File: config.mk
export PLATFORM = asap7
export DESIGN_NAME = jump_pc_sequencer_flat
export DESIGN_NICKNAME = d
export VERILOG_FILES = /design/src/rtl/jump_pc_sequencer_if.sv /design/src/rtl/jump_pc_sequencer.sv /design/src/flat_wrapper.sv
export SDC_FILE = /design/constraint.sdc
export NUM_CORES = 1
export LEC_CHECK = 0
export ABC_AREA = 1
export BUFFER_PORTS_ARGS = -buffer_cell BUFx2_ASAP7_75t_R
export CAP_MARGIN = 10
export CORE_UTILIZATION = 35
export CORNER = WC
export CTS_CLUSTER_DIAMETER = 30
export DETAILED_ROUTE_END_ITERATION = 8
export GPL_ROUTABILITY_DRIVEN = 0
export SLEW_MARGIN = 20
export SYNTH_ARGS = -nofsm -noshare
export SYNTH_HDL_FRONTEND = slang
export SYNTH_SLANG_ARGS = --single-unit
File: constraint.sdc
# times in ps, capacitances in fF
create_clock -name clk -period 940 [get_ports clk]
set_clock_uncertainty 15 [all_clocks]
set_input_delay 141 -clock clk [delete_from_list [all_inputs] [get_ports clk]]
set_output_delay 141 -clock clk [all_outputs]
set_load 1 [all_outputs]
File: src/rtl/jump_pc_sequencer_if.sv
// Fetch/redirect bundle between decode/branch resolution and the PC sequencer.
//
// Signals:
//   fetch_ready          fetch stage accepts pc this cycle
//   pc, pc_valid         current fetch address and its valid flag
//   jmp, jmp_index, jal  J/JAL redirect, instruction-index field, link request
//   br_taken, br_offset  taken-branch redirect with signed word offset
//   jr, jr_addr          jump-register redirect and register target
//   link_we, link_addr   one-cycle link-register write strobe and return address
//   addr_err             one-cycle misaligned-JR strobe
//   in_slot              sequencer is issuing the delay-slot instruction
//
// Modports: master drives fetch_ready and redirects; slave is the sequencer.
interface jump_pc_sequencer_if #(
    parameter int unsigned ADDR_W = 32,
    parameter int unsigned IMM_W  = 26,
    parameter int unsigned OFF_W  = 16
);
    logic              fetch_ready;
    logic [ADDR_W-1:0] pc;
    logic              pc_valid;
    logic              jmp;
    logic [IMM_W-1:0]  jmp_index;
    logic              jal;
    logic              br_taken;
    logic [OFF_W-1:0]  br_offset;
    logic              jr;
    logic [ADDR_W-1:0] jr_addr;
    logic              link_we;
    logic [ADDR_W-1:0] link_addr;
    logic              addr_err;
    logic              in_slot;

    modport master (
        output fetch_ready, jmp, jmp_index, jal, br_taken, br_offset, jr, jr_addr,
        input  pc, pc_valid, link_we, link_addr, addr_err, in_slot
    );

    modport slave (
        input  fetch_ready, jmp, jmp_index, jal, br_taken, br_offset, jr, jr_addr,
        output pc, pc_valid, link_we, link_addr, addr_err, in_slot
    );
endinterface

File: src/rtl/jump_pc_sequencer.sv
// Registered program-counter sequencer for a 32-bit MIPS pipeline.
// Holds the fetch address, advances it by 4 on each accepted fetch and applies
// J/JAL, JR and taken-branch redirects (priority jr > jmp > br_taken).
//
// Ports:
//   clk    rising-edge clock
//   reset  synchronous active-high reset
//   bus    jump_pc_sequencer_if.slave (fetch handshake, redirects, link, status)
//
// Build option: define JMP_DELAY_SLOT_EN for MIPS branch-delay-slot semantics
// (redirect applied after the next sequential fetch, link = pc+8). When
// undefined, redirects take effect on the next cycle and link = pc+4.
module jump_pc_sequencer #(
    parameter int unsigned       ADDR_W   = 32,
    parameter int unsigned       IMM_W    = 26,
    parameter int unsigned       OFF_W    = 16,
    parameter logic [ADDR_W-1:0] RESET_PC = ADDR_W'(32'h0040_0000)
) (
    input logic               clk,
    input logic               reset,
    jump_pc_sequencer_if.slave bus
);

    typedef enum logic [1:0] {StBoot, StRun, StSlot} state_e;

`ifdef JMP_DELAY_SLOT_EN
    localparam logic [ADDR_W-1:0] LinkOfs = ADDR_W'(8);
`else
    localparam logic [ADDR_W-1:0] LinkOfs = ADDR_W'(4);
`endif

    state_e            state_q, state_d;
    logic [ADDR_W-1:0] pc_q, pc_d;
    logic              pc_valid_q, pc_valid_d;
    logic              link_we_q, link_we_d;
    logic [ADDR_W-1:0] link_addr_q, link_addr_d;
    logic              addr_err_q, addr_err_d;
`ifdef JMP_DELAY_SLOT_EN
    logic [ADDR_W-1:0] target_q, target_d;
    logic              in_slot_q, in_slot_d;
`endif

    logic              accept;
    logic              redirect;
    logic [ADDR_W-1:0] pc4;
    logic [ADDR_W-1:0] upper_mask;
    logic [ADDR_W-1:0] br_ofs_ext;
    logic [ADDR_W-1:0] jmp_tgt, br_tgt, jr_tgt, target;

    assign accept   = pc_valid_q & bus.fetch_ready;
    assign redirect = bus.jr | bus.jmp | bus.br_taken;
    assign pc4      = pc_q + ADDR_W'(4);

    // Bits above the jump field come from pc4; mask form stays legal when
    // ADDR_W == IMM_W+2 (mask collapses to zero).
    assign upper_mask = ~((ADDR_W'(1) << (IMM_W + 2)) - ADDR_W'(1));
    assign jmp_tgt    = (pc4 & upper_mask) | (ADDR_W'(bus.jmp_index) << 2);
    assign br_ofs_ext = ADDR_W'($signed(bus.br_offset));
    assign br_tgt     = pc4 + (br_ofs_ext << 2);
    assign jr_tgt     = {bus.jr_addr[ADDR_W-1:2], 2'b00};

    always_comb begin
        target = br_tgt;
        if (bus.jr) begin
            target = jr_tgt;
        end else if (bus.jmp) begin
            target = jmp_tgt;
        end
    end

    always_comb begin
        state_d     = state_q;
        pc_d        = pc_q;
        link_we_d   = 1'b0;
        link_addr_d = link_addr_q;
        addr_err_d  = 1'b0;
`ifdef JMP_DELAY_SLOT_EN
        target_d    = target_q;
`endif
        unique case (state_q)
            StBoot: begin
                state_d = StRun;
            end
            StRun: begin
                if (accept) begin
                    if (bus.jmp && bus.jal) begin
                        link_we_d   = 1'b1;
                        link_addr_d = pc_q + LinkOfs;
                    end
                    addr_err_d = bus.jr && (bus.jr_addr[1:0] != 2'b00);
                    if (redirect) begin
`ifdef JMP_DELAY_SLOT_EN
                        // Fetch the delay-slot instruction first, then the target.
                        pc_d     = pc4;
                        target_d = target;
                        state_d  = StSlot;
`else
                        pc_d     = target;
`endif
                    end else begin
                        pc_d = pc4;
                    end
                end
            end
`ifdef JMP_DELAY_SLOT_EN
            StSlot: begin
                // Redirect inputs belong to the slot instruction and are ignored.
                if (accept) begin
                    pc_d    = target_q;
                    state_d = StRun;
                end
            end
`endif
            default: begin
                state_d = StBoot;
            end
        endcase
        pc_valid_d = (state_d != StBoot);
`ifdef JMP_DELAY_SLOT_EN
        in_slot_d  = (state_d == StSlot);
`endif
    end

    always_ff @(posedge clk) begin
        if (reset) begin
            state_q     <= StBoot;
            pc_q        <= RESET_PC;
            pc_valid_q  <= 1'b0;
            link_we_q   <= 1'b0;
            link_addr_q <= '0;
            addr_err_q  <= 1'b0;
`ifdef JMP_DELAY_SLOT_EN
            target_q    <= '0;
            in_slot_q   <= 1'b0;
`endif
        end else begin
            state_q     <= state_d;
            pc_q        <= pc_d;
            pc_valid_q  <= pc_valid_d;
            link_we_q   <= link_we_d;
            link_addr_q <= link_addr_d;
            addr_err_q  <= addr_err_d;
`ifdef JMP_DELAY_SLOT_EN
            target_q    <= target_d;
            in_slot_q   <= in_slot_d;
`endif
        end
    end

    assign bus.pc        = pc_q;
    assign bus.pc_valid  = pc_valid_q;
    assign bus.link_we   = link_we_q;
    assign bus.link_addr = link_addr_q;
    assign bus.addr_err  = addr_err_q;
`ifdef JMP_DELAY_SLOT_EN
    assign bus.in_slot   = in_slot_q;
`else
    assign bus.in_slot   = 1'b0;
`endif

endmodule
File: src/flat_wrapper.sv
// flat-port wrapper written by rule: the top's interface ports become plain ports
module jump_pc_sequencer_flat 
#(
    parameter int unsigned       ADDR_W   = 32,
    parameter int unsigned       IMM_W    = 26,
    parameter int unsigned       OFF_W    = 16,
    parameter logic [ADDR_W-1:0] RESET_PC = ADDR_W'(32'h0040_0000)
)
  (clk, reset, bus_fetch_ready, bus_jmp, bus_jmp_index, bus_jal, bus_br_taken, bus_br_offset, bus_jr, bus_jr_addr, bus_pc, bus_pc_valid, bus_link_we, bus_link_addr, bus_addr_err, bus_in_slot);
  jump_pc_sequencer_if #(.ADDR_W(ADDR_W), .IMM_W(IMM_W), .OFF_W(OFF_W)) bus_i ();
  input logic clk;
  input logic reset;
  input wire logic [$bits(bus_i.fetch_ready)-1:0] bus_fetch_ready;
  input wire logic [$bits(bus_i.jmp)-1:0] bus_jmp;
  input wire logic [$bits(bus_i.jmp_index)-1:0] bus_jmp_index;
  input wire logic [$bits(bus_i.jal)-1:0] bus_jal;
  input wire logic [$bits(bus_i.br_taken)-1:0] bus_br_taken;
  input wire logic [$bits(bus_i.br_offset)-1:0] bus_br_offset;
  input wire logic [$bits(bus_i.jr)-1:0] bus_jr;
  input wire logic [$bits(bus_i.jr_addr)-1:0] bus_jr_addr;
  output wire logic [$bits(bus_i.pc)-1:0] bus_pc;
  output wire logic [$bits(bus_i.pc_valid)-1:0] bus_pc_valid;
  output wire logic [$bits(bus_i.link_we)-1:0] bus_link_we;
  output wire logic [$bits(bus_i.link_addr)-1:0] bus_link_addr;
  output wire logic [$bits(bus_i.addr_err)-1:0] bus_addr_err;
  output wire logic [$bits(bus_i.in_slot)-1:0] bus_in_slot;
  assign bus_i.fetch_ready = bus_fetch_ready;
  assign bus_i.jmp = bus_jmp;
  assign bus_i.jmp_index = bus_jmp_index;
  assign bus_i.jal = bus_jal;
  assign bus_i.br_taken = bus_br_taken;
  assign bus_i.br_offset = bus_br_offset;
  assign bus_i.jr = bus_jr;
  assign bus_i.jr_addr = bus_jr_addr;
  assign bus_pc = bus_i.pc;
  assign bus_pc_valid = bus_i.pc_valid;
  assign bus_link_we = bus_i.link_we;
  assign bus_link_addr = bus_i.link_addr;
  assign bus_addr_err = bus_i.addr_err;
  assign bus_in_slot = bus_i.in_slot;
  jump_pc_sequencer #(.ADDR_W(ADDR_W), .IMM_W(IMM_W), .OFF_W(OFF_W), .RESET_PC(RESET_PC)) u_core (.clk(clk), .reset(reset), .bus(bus_i));
endmodule
=== Word-level counts from Yosys, hierarchy flattened ===
Cells that the tools add are included.

* Bits in registers: 69
* Bits in latches: 0
* RAM bits: 0
* Bits in read-only memories: 0
* Input port bits: 81
* Output and inout bits: 68
* Logic and storage cells: 28
* Memories: 0

* Add/sub/neg operators: 2
* Multiply operators: 0
* Div/mod/pow operators: 0
* Order comparisons: 0
* Eq/ne operators: 1
* Shift operators: 0
* Multiplexer cells: 5
* Bitwise operators: 6
* Reduce and logical (&&, ||, !) cells: 8

{| class="wikitable"
|+ Operators with widths
! kind !! count
|-
| $mux W32 || 3
|-
| $add A32 B3 Y32 const B || 1
|-
| $add A32 B32 Y32 || 1
|-
| $or A32 B28 Y32 || 1
|-
| $pmux W2 S2 || 1
|-
| $reduce_bool A2 Y1 || 2
|-
| $reduce_and A3 Y1 || 1
|-
| $reduce_or A3 Y1 || 1
|-
| $eq A2 B1 Y1 const B || 1
|-
| $logic_and A1 B1 Y1 || 2
|-
| $logic_not A2 Y1 || 1
|-
| $not A1 Y1 || 2
|-
| $or A1 B1 Y1 || 2
|-
| $reduce_and A2 Y1 || 1
|-
| $and A1 B1 Y1 || 1
|-
| $mux W1 || 1
|}

=== Depth between registers and ports, before layout ===
Gate-level depths: netlist of the first run.

* Word-level depth: 5
* Mapped depth: 19
* Gate-level depth less buffers: 18

=== Least setup slack after synthesis of the first run ===
OpenSTA, ideal clock, no wires.

* Path type: flip-flop to flip-flop
* From: register u_core.pc_q[2] (netlist: u_core.bus.pc[2])
* To: register u_core.pc_q[30] (netlist: u_core.bus.pc[30])
* Setup time: 30.0 ps
* Arrival: 666.5 ps
* Required time: 895.0 ps
* Setup slack: 228.5 ps
* Stages on the path, launching flop included: 17
* Path buffers: 1
* Clock period less this slack: 711.5 ps
* Cells stage by stage: DFFHQNx1 > BUFx6f > NOR2x2 > NAND2x2 > NOR2x2 > NAND2x2 > NOR2x2 > XOR2x2 > XOR2x2 > INVx2 > NOR2x2 > NAND2x1 > NOR2x1 > AOI21x1 > AND2x2 > OAI21x1 > AOI21x1

* Longest elaborated chain between the ends: 5
* Elaborated cells on any way between the ends: 6
* Classes of those cells: add/sub: 2; mux: 3; bitwise: 1

{| class="wikitable"
|+ RTL lines
! item !! line !! source
|-
| start: declaration || jump_pc_sequencer.sv:33 || <nowiki>logic [ADDR_W-1:0] pc_q, pc_d;</nowiki>
|-
| start signal: assignment || jump_pc_sequencer.sv:138 || <nowiki>pc_q <= pc_d;</nowiki>
|-
| $add A32 B3 Y32 * || jump_pc_sequencer.sv:52 || <nowiki>assign pc4 = pc_q + ADDR_W'(4);</nowiki>
|-
| $add A32 B32 Y32 / $or A32 B28 Y32 (equally long branches) || jump_pc_sequencer.sv:59, jump_pc_sequencer.sv:57 ||
|-
| $mux W32 || jump_pc_sequencer.sv:66 || <nowiki>end else if (bus.jmp) begin</nowiki>
|-
| $mux W32 || jump_pc_sequencer.sv:64 || <nowiki>if (bus.jr) begin</nowiki>
|-
| $mux W32 * || jump_pc_sequencer.sv:91 || <nowiki>if (redirect) begin</nowiki>
|}

Mark *: on every way between the ends. The rest lies on a longest branch, timed or not.
A chain may end at the register's enable or synchronous reset.

=== Worst setup path after layout of the first run ===
* From: register u_core.pc_q[2] (netlist: u_core.bus.pc[2])
* To: register u_core.pc_q[21] (netlist: u_core.bus.pc[21])

* Longest elaborated chain between the ends: 5

{| class="wikitable"
|+ RTL lines
! item !! line !! source
|-
| $add A32 B3 Y32 * || jump_pc_sequencer.sv:52 ||
|-
| $add A32 B32 Y32 || jump_pc_sequencer.sv:59 || <nowiki>assign br_tgt = pc4 + (br_ofs_ext << 2);</nowiki>
|-
| $mux W32 || jump_pc_sequencer.sv:66 ||
|-
| $mux W32 || jump_pc_sequencer.sv:64 ||
|-
| $mux W32 * || jump_pc_sequencer.sv:91 ||
|}

Marks and branches as above.

==> results of run 1 <==
worst max-delay path by stage:
stage / start / to / slack (ps) / cells past startpoint
3_5_place_dp: u_core.bus.pc[2] / u_core.bus.pc[21] / 117 / 16
4_1_cts: u_core.bus.pc[2] / u_core.bus.pc[21] / 113 / 16
6_report: u_core.bus.pc[2] / u_core.bus.pc[21] / 108 / 16
3_3_place_gp: u_core.bus.pc[2] / u_core.bus.pc[21] / 124 / 16
2_1_floorplan: u_core.bus.pc[2] / u_core.bus.pc[30] / 229 / 16
5_1_grt: u_core.bus.pc[2] / u_core.bus.pc[21] / 82 / 16
layout by cell type (no fill, tap or decap), types with 3 or more instances in the layout:
cell / instances
NAND2x1: 112
NOR2x2: 10
AND4x1: 3
TIELOx1: 5
NAND3x1: 16
AOI21x1: 104
AO221x1: 7
OA211x2: 8
NAND2x2: 5
XNOR2x2: 3
OR3x1: 4
XOR2x2: 34
AO21x1: 42
OA21x2: 101
NOR3x1: 12
MAJx2: 3
AND3x1: 7
BUFx2: 150
INVx1: 153
DFFHQNx1: 63
INVx2: 8
BUFx4: 9
AOI221x1: 15
AND2x2: 31
OAI21x1: 93
NOR2x1: 99
state kept, by name (all words and copies together), names as in the netlist:
register,count
u_core.bus.link_we,1
u_core.bus.pc,30
u_core.bus.link_addr,30
u_core.bus.addr_err,1
u_core.bus.pc_valid,1
synth_stat cells (2+ instances only):
master / n
AND2x2: 31
AND3x1: 7
AND4x1: 3
AO21x1: 42
AO221x1: 7
AOI21x1: 104
AOI221x1: 15
BUFx2: 49
DFFHQNx1: 63
FAx1: 2
INVx1: 158
INVx2: 3
MAJx2: 3
NAND2x1: 112
NAND2x2: 5
NAND3x1: 16
NOR2x1: 99
NOR2x2: 10
NOR3x1: 12
OA211x2: 8
OA21x2: 101
OAI21x1: 93
OR3x1: 4
XNOR2x2: 3
XOR2x2: 34
per-layer routing:
layer | GRT usage (%) | vias up | part of all wire (%)
M5 | 1.65 | 0 | 2.2
M4 | 2.45 | 80 | 8.2
M1 | - | 3461 | -
M6 | 0 | 0 | 0
M3 | 20.1 | 452 | 51
M2 | 21.5 | 4759 | 39
M7 | 0 | - | 0
worst max-delay path: cells and delay by family, from the launching register on:
kind,cells,cell delay [ps]
compound gates,5,154
flops,1,127
simple gates,11,507
kinds of logic (layout without fill, tap and decap cells):
group	after synthesis	in the layout
DFF	63	63
xor gates and xnor gates	38	38
AOI/OAI and AO/OA	372	372
and+or+nand+nor	301	301
adders and majority gates	5	5
buffers and inverters	212	328
other	1	5
final cells by class:
class / count / area (µm²)
Fill cell: 1611 / 181
Timing Repair Buffer: 151 / 11.0
Clock inverter: 3 / 0.248
Tie cell: 5 / 0.219
Inverter: 161 / 7.16
Clock buffer: 13 / 1.75
Sequential cell: 63 / 18.4
Tap cell: 128 / 3.73
Multi-Input combinational cell: 716 / 78.7
power groups by stage:
| stage | sequential (µW) | combinational, µW | clock [µW] |
|---|---|---|---|
| finish | 70.3 | 89.7 | 54.3 |
| global route | 70.5 | 94.6 | 56.9 |
| CTS | 70.3 | 90.1 | 54.6 |
| detailed placement | 72.7 | 89.8 | 0 |
| global placement | 72.7 | 89.7 | 0 |
| floorplan | 71.4 | 73.5 | 0 |
through the flow:
step / power (µW) / utilization [%] / cells
3_5_place_dp: 163 / 39.4 / 1224
3_3_place_gp: 162 / 39.4 / 1224
4_1_cts: 215 / 40.1 / 1240
5_1_grt: 222 / 40.1 / 1240
2_1_floorplan: 145 / - / 996
6_report: 214 / 40.1 / 1240
==> results.md, run 1 <==
- Slowest Stage Delay on Critical Path: about 130 ps
- Critical-path maximum fanout: 9
- Worst Hold Class: register to register
- Yosys warns: 1
- Worst Path Arrival: just under 900 ps
- Outcome: completed
- I/O pins: 149
- Largest family of logic cells by synthesized area: compound AO/OA/AOI/OAI gates
- Hold Slack: ~63 ps
- Clock buffer depth: 2
- # clock sinks: 63
- DR DRC count: 0
- Slew Viols, Final: 0
- LEAKAGE: roughly 1.4 µW
- Crit path kind: register to register
- TritonCTS clock tree: built
- Max_slew headroom: about 28%
- Synth Flop Type: DFFHQNx1
- Fraction of layout cells with a size suffix above 1: about a third
- Max stage delay cell, worst path: DFFHQNx1
- Final net count: 1190
- ANT nets after route: 0
- Pin count of the biggest net entering global routing: 42
- Internal Pwr Total: between 100 and 150 µW
- Reg2Reg Launch Point: u_core.bus.pc[2]
- Setup TNS: 0 ps
- Hold Path End: u_core.bus.link_addr[3]
- Fmax: 1.20 GHz
- Net Switching: slightly above 80 µW
- Period utilisation layout: roughly nine tenths
- Reg clk slew, reported paths: about 35 ps
- Register area share after synthesis: roughly 17%
- Worst slack, placed: about 120 ps
- Most area-hungry cell type in the Yosys netlist: DFFHQNx1
- Final setup viols: 0
- Worst Hold Path Cells: 1
- Initial core utilization: 35.7%
- Instance count of the mapped netlist: just under 1000
- Post-DP Area: ~120 µm²
- Hold_buf cts: 0
- Syn-to-layout area delta: 12.2%
- Largest cells by area after synthesis: DFFHQNx1 17%, AOI21x1 11%, OAI21x1 10%
- FF+latch count, synth: 63
- Yosys top cell area share: 17.0%
- RSZ-0062 raised after global routing: no
- Setup slack, reg-to-reg: 108 ps
- Post-synthesis cell type count: 33
- Gr ovfl total: 0
- Core area: a little over 300 µm²
- Sequential Power Share: approximately a third
- Post-synthesis xor/xnor area fraction: under 10%
- Design area: 121 µm²
- IO buf count: ~140
- Die footprint: about 380 µm²
- M3 routed WL: roughly 1.5 mm
- Share of total power in combinational logic: about two fifths
- Htree depth: 3
- Final HPWL DP: 2.49 mm
- Ys async rst share: 0%
- Crit end category: register
- Post-CTS setup buffers: 0
- Critical-path cell list: NOR2x2 > NAND2x2 > NOR2x2 > NAND2x2 > OAI21x1 > NAND2x1 > NAND2x1 > NAND2x1 > NAND2x1 > OAI21x1 > NOR2x1 > AOI21x1 > OR2x2 > AND2x2 > OAI21x1 > AOI21x1
- Vias: 8752
- Pwr Density: 1770 mW/mm²
- Gr usage total: 9.48%
- WL final: about 3 mm
- Root buffer cell: BUFx4
- Minimum clock period after layout: 832 ps
- Compound-Gate Fraction of Synth Area: 39.1%
- Cell Area, Synth: ~110 µm²
- Worst reg2reg path endpoint: u_core.bus.pc[21]
- First drt pass iteration count: 4
- Post-DR wirelength/cell: 2.41 µm
- VDD IR max: roughly 0.68 mV
- Max Cap Violations: 0
- M2 Routed Length: between 1 and 1.5 mm
- Cts bufs inserted: 9
- Clock power frac: around a quarter
- CP most frequent cell: NAND2x1
- Post-cts sizing count: 0
- Type of origin of the critical path: register
- Setup ws final: about 110 ps
- Worst-Margin Slew: 231 ps
- Adder-Cell Fraction of Synth Area: less than 1%
- M4 WL: about 250 µm
- Worst-Skew Late Latency: 95 ps
- Final Hold Violating Endpoints: 0
- Post-DR vias/cell: 7.06
- Number of global-route vias before repair: 8231
- Initial drt markers: 140
- Hold Startpoint: u_core.bus.link_addr[3]
- Reg2reg path depth: 16
- Syn Area/Cell: roughly 0.11 µm²
- Simple-Gate Fraction of Synth Area: a little over a quarter
- Die Ht: between 15 and 20 µm
- Ant diodes: 0
- Global-route wire length before repair: between 4 and 5 mm
- Die Wd: 19.6 µm
- WP data required: approximately 1000 ps
- Num rows: 64
- Sw Ratio: between 30% and 40%
No activity file was read; power rests on OpenSTA's default activity.
==> inputs of run 2 (changes only) <==
==> constraint.sdc (replaced) <==
# times in ps, capacitances in fF
create_clock -name clk -period 940 [get_ports clk]
set_clock_uncertainty 15 [all_clocks]
set_input_delay 188 -clock clk [delete_from_list [all_inputs] [get_ports clk]]
set_output_delay 188 -clock clk [all_outputs]
set_load 1 [all_outputs]
==> run 2 against run 1 <==
Die area is the same. Register-to-register slack better by 5 ps. Clock power grew 27%. Sequential share of layout area is 0.16 points lower. Power increased by 7.0%. Sequential power about the same. Global-route usage decreased by 0.085 points. Critical endpoint unchanged. Worst setup slack improved by 4.7 ps.
==> results.md, run 2 (same netlist as run 1, synthesis figures left out) <==
- DR DRC count: 0
- Hold_buf cts: 0
- Pin count of the biggest net entering global routing: between 40 and 50
- Final HPWL DP: 2.48 mm
- Reg2Reg Launch Point: u_core.bus.pc[2]
- TritonCTS clock tree: built
- Worst-Skew Late Latency: between 90 and 100 ps
- Setup slack, reg-to-reg: around 110 ps
- Period utilisation layout: 88.0%
- Fillers: 1625
- Htree depth: 3
- Root buffer cell: BUFx4
- First drt pass iteration count: 3
- # clock sinks: 63
- Worst Hold Path Cells: 1
- Reg2reg path depth: 16
- Hold Slack: between 60 and 70 ps
- LEAKAGE: around 1.4 µW
- Setup ws final: 113 ps
- WL final: 2.98 mm
- Ant diodes: 0
- Die Ht: 19.6 µm
- Worst slack, placed: ~120 ps
- Post-CTS setup buffers: 0
- Post-cts sizing count: 0
- Vias: just under 9000
- Commonest non-fill, non-tap cell in the layout: INVx1
- CP most frequent cell: NAND2x1
- Gr ovfl total: 0
- Crit path kind: register to register
- Post-DP Area: approximately 120 µm²
- Syn-to-layout area delta: 13.4%
- Final net count: ~1200
- Fraction of layout cells with a size suffix above 1: around a third
- Final setup viols: 0
- Hold Startpoint: u_core.bus.link_addr[3]
- Minimum clock period after layout: a little over 800 ps
- IO buf count: ~140
- Post-DR vias/cell: around 7
- Gr usage total: under 10%
- Initial drt markers: between 100 and 150
- Design area: 122 µm²
- Crit end category: register
- Overall power: 229 µW
- Die Wd: ~20 µm
- Global-route wire length before repair: approximately 4.5 mm
- Die footprint: ~380 µm²
- Fmax: roughly 1.2 GHz
- Worst reg2reg path endpoint: u_core.bus.pc[21]
- Clock buffer depth: 2
- Cts bufs inserted: 9
- WP data required: 997 ps
- ANT nets after route: 0
- Max stage delay cell, worst path: DFFHQNx1
- Type of origin of the critical path: register
- Worst Hold Class: register to register
- Max Cap Violations: 0
- Slew Viols, Final: 0
- Initial core utilization: 35.7%
- Hold Path End: u_core.bus.link_addr[3]
- I/O pins: about 150
- RSZ-0062 raised after global routing: no
- Critical-path cell list: NOR2x2 > NAND2x2 > NOR2x2 > NAND2x2 > OAI21x1 > NAND2x1 > NAND2x1 > NAND2x1 > NAND2x1 > OAI21x1 > NOR2x1 > AOI21x1 > OR2x2 > AND2x2 > OAI21x1 > AOI21x1
- Pwr Density: 1870 mW/mm²
- Num rows: between 60 and 70
- Worst-Margin Slew: ~240 ps
- Outcome: completed
- Max_slew headroom: roughly a quarter
- Setup TNS: 0 ps
- VDD IR max: 0.883 mV
- Core area: approximately 300 µm²
- Most frequent cells in the layout: 153 x INVx1, 151 x BUFx2, 112 x NAND2x1
- Number of global-route vias before repair: 8151
- Post-DR wirelength/cell: between 2 and 2.5 µm
- Critical-path maximum fanout: 9
- Slowest Stage Delay on Critical Path: 126 ps
- Worst Path Arrival: around 880 ps
- Reg clk slew, reported paths: around 36 ps
- Final Hold Violating Endpoints: 0
==> run 2: worst max path at each step <==
stage | from | to | slack [ps] | cells after the start
floorplan | bus_br_offset[15] | u_core.bus.pc[24] | 228 | 14
global placement | u_core.bus.pc[2] | u_core.bus.pc[21] | 129 | 16
detailed placement | u_core.bus.pc[2] | u_core.bus.pc[21] | 121 | 16
CTS | u_core.bus.pc[2] | u_core.bus.pc[21] | 118 | 16
global route | u_core.bus.pc[2] | u_core.bus.pc[24] | 82 | 17
finish | u_core.bus.pc[2] | u_core.bus.pc[21] | 113 | 16
==> run 2: final cells by class <==
class | instances | area (µm²) | area share, %
clock buffers | 15 | 2.58 | 2.11
multi-input cells | 716 | 78.7 | 64.2
inverters | 161 | 7.16 | 5.84
repair buffers | 156 | 11.7 | 9.53
tie cells | 5 | 0.219 | 0.179
flip-flops and latches | 63 | 18.4 | 15.0
clock inverters | 1 | 0.0729 | 0.0595
well taps | 128 | 3.73 | 3.05
==> run 2: per-stage QoR <==
step                      std cells  utilization (%)
after floorplan                 996                -
after global placement         1225             39.4
after detailed placement       1227             39.5
after CTS                      1243             40.4
after global routing           1245             40.5
final                          1245             40.5
==> run 2: report_power, final <==
group | internal (µW) | switching [µW]
clock | 43.3 | 25.4
sequential | 66.3 | 3.79
combinational | 37.3 | 51.8
==> run 2: metal layers <==
metal	routed length [µm]	track usage (%)	up-vias	part of all wire, %
M5	69	1.56	0	2.3
M6	0	0	0	0
M3	1490	19.8	482	50
M2	1150	21.7	4849	39
M7	0	0	-	0
M4	262	2.30	78	8.8
M1	-	-	3470	-
==> run 2: worst max-delay path, delay by kind of cell, from the launching register on <==
family,cells,cell delay (ps)
AND/OR/NAND/NOR,11,503
AO/OA/AOI/OAI,5,154
flip-flops,1,126
==> inputs of run 3 (changes only) <==
- CORE_UTILIZATION: 35 -> 58
- GPL_TIMING_DRIVEN: not set -> 1
- PLACE_DENSITY: not set -> 0.83
==> run 3 against run 2 <==
Cell count shrank 2.5%. Wire length shrank 10%. Clock power shrank 38%. Non-clock buffer count shrank 2. Critical path depth is the same. Clock-buffer cell count shrank 3. Die area shrank 36%. Sequential power is essentially flat. Register-to-register slack gained 5 ps. Power shrank 11%. Combinational power shrank 0.4%. Critical path type unchanged. Critical endpoint unchanged. Largest cell class unchanged.
==> results.md, run 3 (same netlist as run 1, synthesis figures left out) <==
- Number of global-route vias before repair: 8241
- Syn-to-layout area delta: 11.5%
- Worst slack, placed: approximately 130 ps
- Placed Cells: 1197
- Clock power frac: about a fifth
- Sw Ratio: 38.6%
- Fraction of layout cells with a size suffix above 1: about 34%
- Final net count: between 1000 and 1500
- I/O pins: between 100 and 150
- Type of origin of the critical path: register
- Max_slew headroom: a little under a third
- Period utilisation layout: approximately 88%
- Initial core utilization: between 50% and 60%
- Core area: 184 µm²
- Die footprint: around 240 µm²
- Most frequent cells in the layout: 153 x INVx1, 151 x BUFx2, 112 x NAND2x1
- Post-DP Area: 119 µm²
- DR DRC count: 0
- Post-CTS setup buffers: 0
- Minimum clock period after layout: ~820 ps
- Design area: approximately 120 µm²
- Initial drt markers: roughly 140
- TritonCTS clock tree: built
- Internal Pwr Total: approximately 120 µW
- Setup ws final: around 120 ps
- Worst Hold Class: register to register
- Reg clk slew, reported paths: around 33 ps
- FF/Latch Area: ~18 µm²
- Gr usage total: about an eighth
- Net Switching: ~78 µW
- Gr busiest metal: M3
- Post-DR vias/cell: 7.29
- First drt pass iteration count: 4
- Hold Slack: between 60 and 70 ps
- ANT nets after route: 0
- Vias: 8854
- Htree depth: 3
- WL final: around 2.7 mm
- GR Layer Usage M3: 29.6%
- Clock buffer depth: 2
- Post-cts sizing count: 0
- # clock sinks: 63
- Max Cap Violations: 0
- LEAKAGE: ~1.4 µW
- Reg2Reg Launch Point: u_core.bus.pc[2]
- Hold Startpoint: u_core.bus.link_addr[3]
- Crit end category: register
- Final HPWL DP: about 2.2 mm
- CP Launch Point: u_core.bus.pc[2]
- Slew Viols, Final: 0
- Critical-path maximum fanout: 9
- Post-DR wirelength/cell: 2.20 µm
- Pwr Density: between 1500 and 2000 mW/mm²
- Multi-input logic area: 78.7 µm²
- Share of total power in combinational logic: around 44%
- RSZ-0062 raised after global routing: no
- Crit path kind: register to register
- Gr ovfl total: 0
- Hold_buf cts: 0
- Post-Layout Cell Count: about 1200
- Sequential Power Share: 34.7%
- Fillers: 1064
- Setup TNS: 0 ps
- Pin count of the biggest net entering global routing: 42
- WP data required: roughly 1000 ps
- Commonest non-fill, non-tap cell in the layout: INVx1
- IO buf count: 143
- Worst-Skew Late Latency: ~94 ps
- Root buffer cell: BUFx4
- Cts bufs inserted: 9
- Ant diodes: 0
- Final setup viols: 0
- Global-route track usage on M4: under 10%
- Final Hold Violating Endpoints: 0
- Global-route wire length before repair: around 4 mm
- Worst-Margin Slew: around 220 ps
- Die Ht: ~16 µm
- Num rows: 50
- M2 usage: about 27%
- Outcome: completed
- Die Wd: approximately 16 µm
- Fmax: ~1.2 GHz
- VDD IR max: 0.854 mV
- Worst Path Arrival: approximately 880 ps
-- run 3: cell types whose count changed in the layout (fill, tap and decap cells not counted), sizes merged --
cell	change
INV	+2
BUF	-5
-- run 3: through the flow --
stage               util [%]  total power [µW]
finish                  65.5               203
global route            65.5               209
global placement        64.4               161
detailed placement      64.5               162
CTS                     65.3               202
floorplan                  -               145
-- run 3: final timing paths --
check | endpoint | slack (ps) | depth (start not counted)
setup / recovery | u_core.bus.pc[21] | 117 | 16
hold / removal | u_core.bus.link_addr[3] | 66 | 1
setup reg to reg | u_core.bus.pc[21] | 117 | 16
hold reg to reg | u_core.bus.link_addr[3] | 66 | 1
-- run 3: critical path: stages, from the launching register on --
cell and delay [ps]:
DFFHQNx1 126, NOR2x2 59, NAND2x2 70, NOR2x2 60, NAND2x2 58, OAI21x1 34
NAND2x1 43, NAND2x1 23, NAND2x1 44, NAND2x1 43, OAI21x1 45, NOR2x1 30
AOI21x1 39, OR2x2 40, AND2x2 31, OAI21x1 16, AOI21x1 18
-- run 3: routing by layer --
layer / wire [µm] / vias up / part of all wire (%)
M4: 307 / 88 / 12
M7: 0 / - / 0
M2: 868 / 4747 / 33
M5: 82 / 0 / 3.1
M1: - / 3465 / -
M6: 0 / 0 / 0
M3: 1410 / 554 / 53
-- run 3: area by class of cell --
| class | count | share of cell area, % |
|---|---|---|
| inverter | 161 | 5.95 |
| clock buffer | 12 | 1.05 |
| multi-input combinational | 716 | 65.3 |
| tie | 5 | 0.182 |
| tap | 100 | 2.42 |
| sequential | 63 | 15.3 |
| timing repair buffer | 154 | 9.63 |
| clock inverter | 3 | 0.182 |
-- run 3: power groups by stage --
stage / registers, µW / logic (µW) / clock network [µW]
floorplan: 71.4 / 73.5 / 0
global placement: 72.6 / 88.2 / 0
detailed placement: 72.7 / 89.0 / 0
CTS: 70.3 / 89.3 / 42.6
global route: 70.5 / 93.8 / 44.6
finish: 70.4 / 89.9 / 42.7
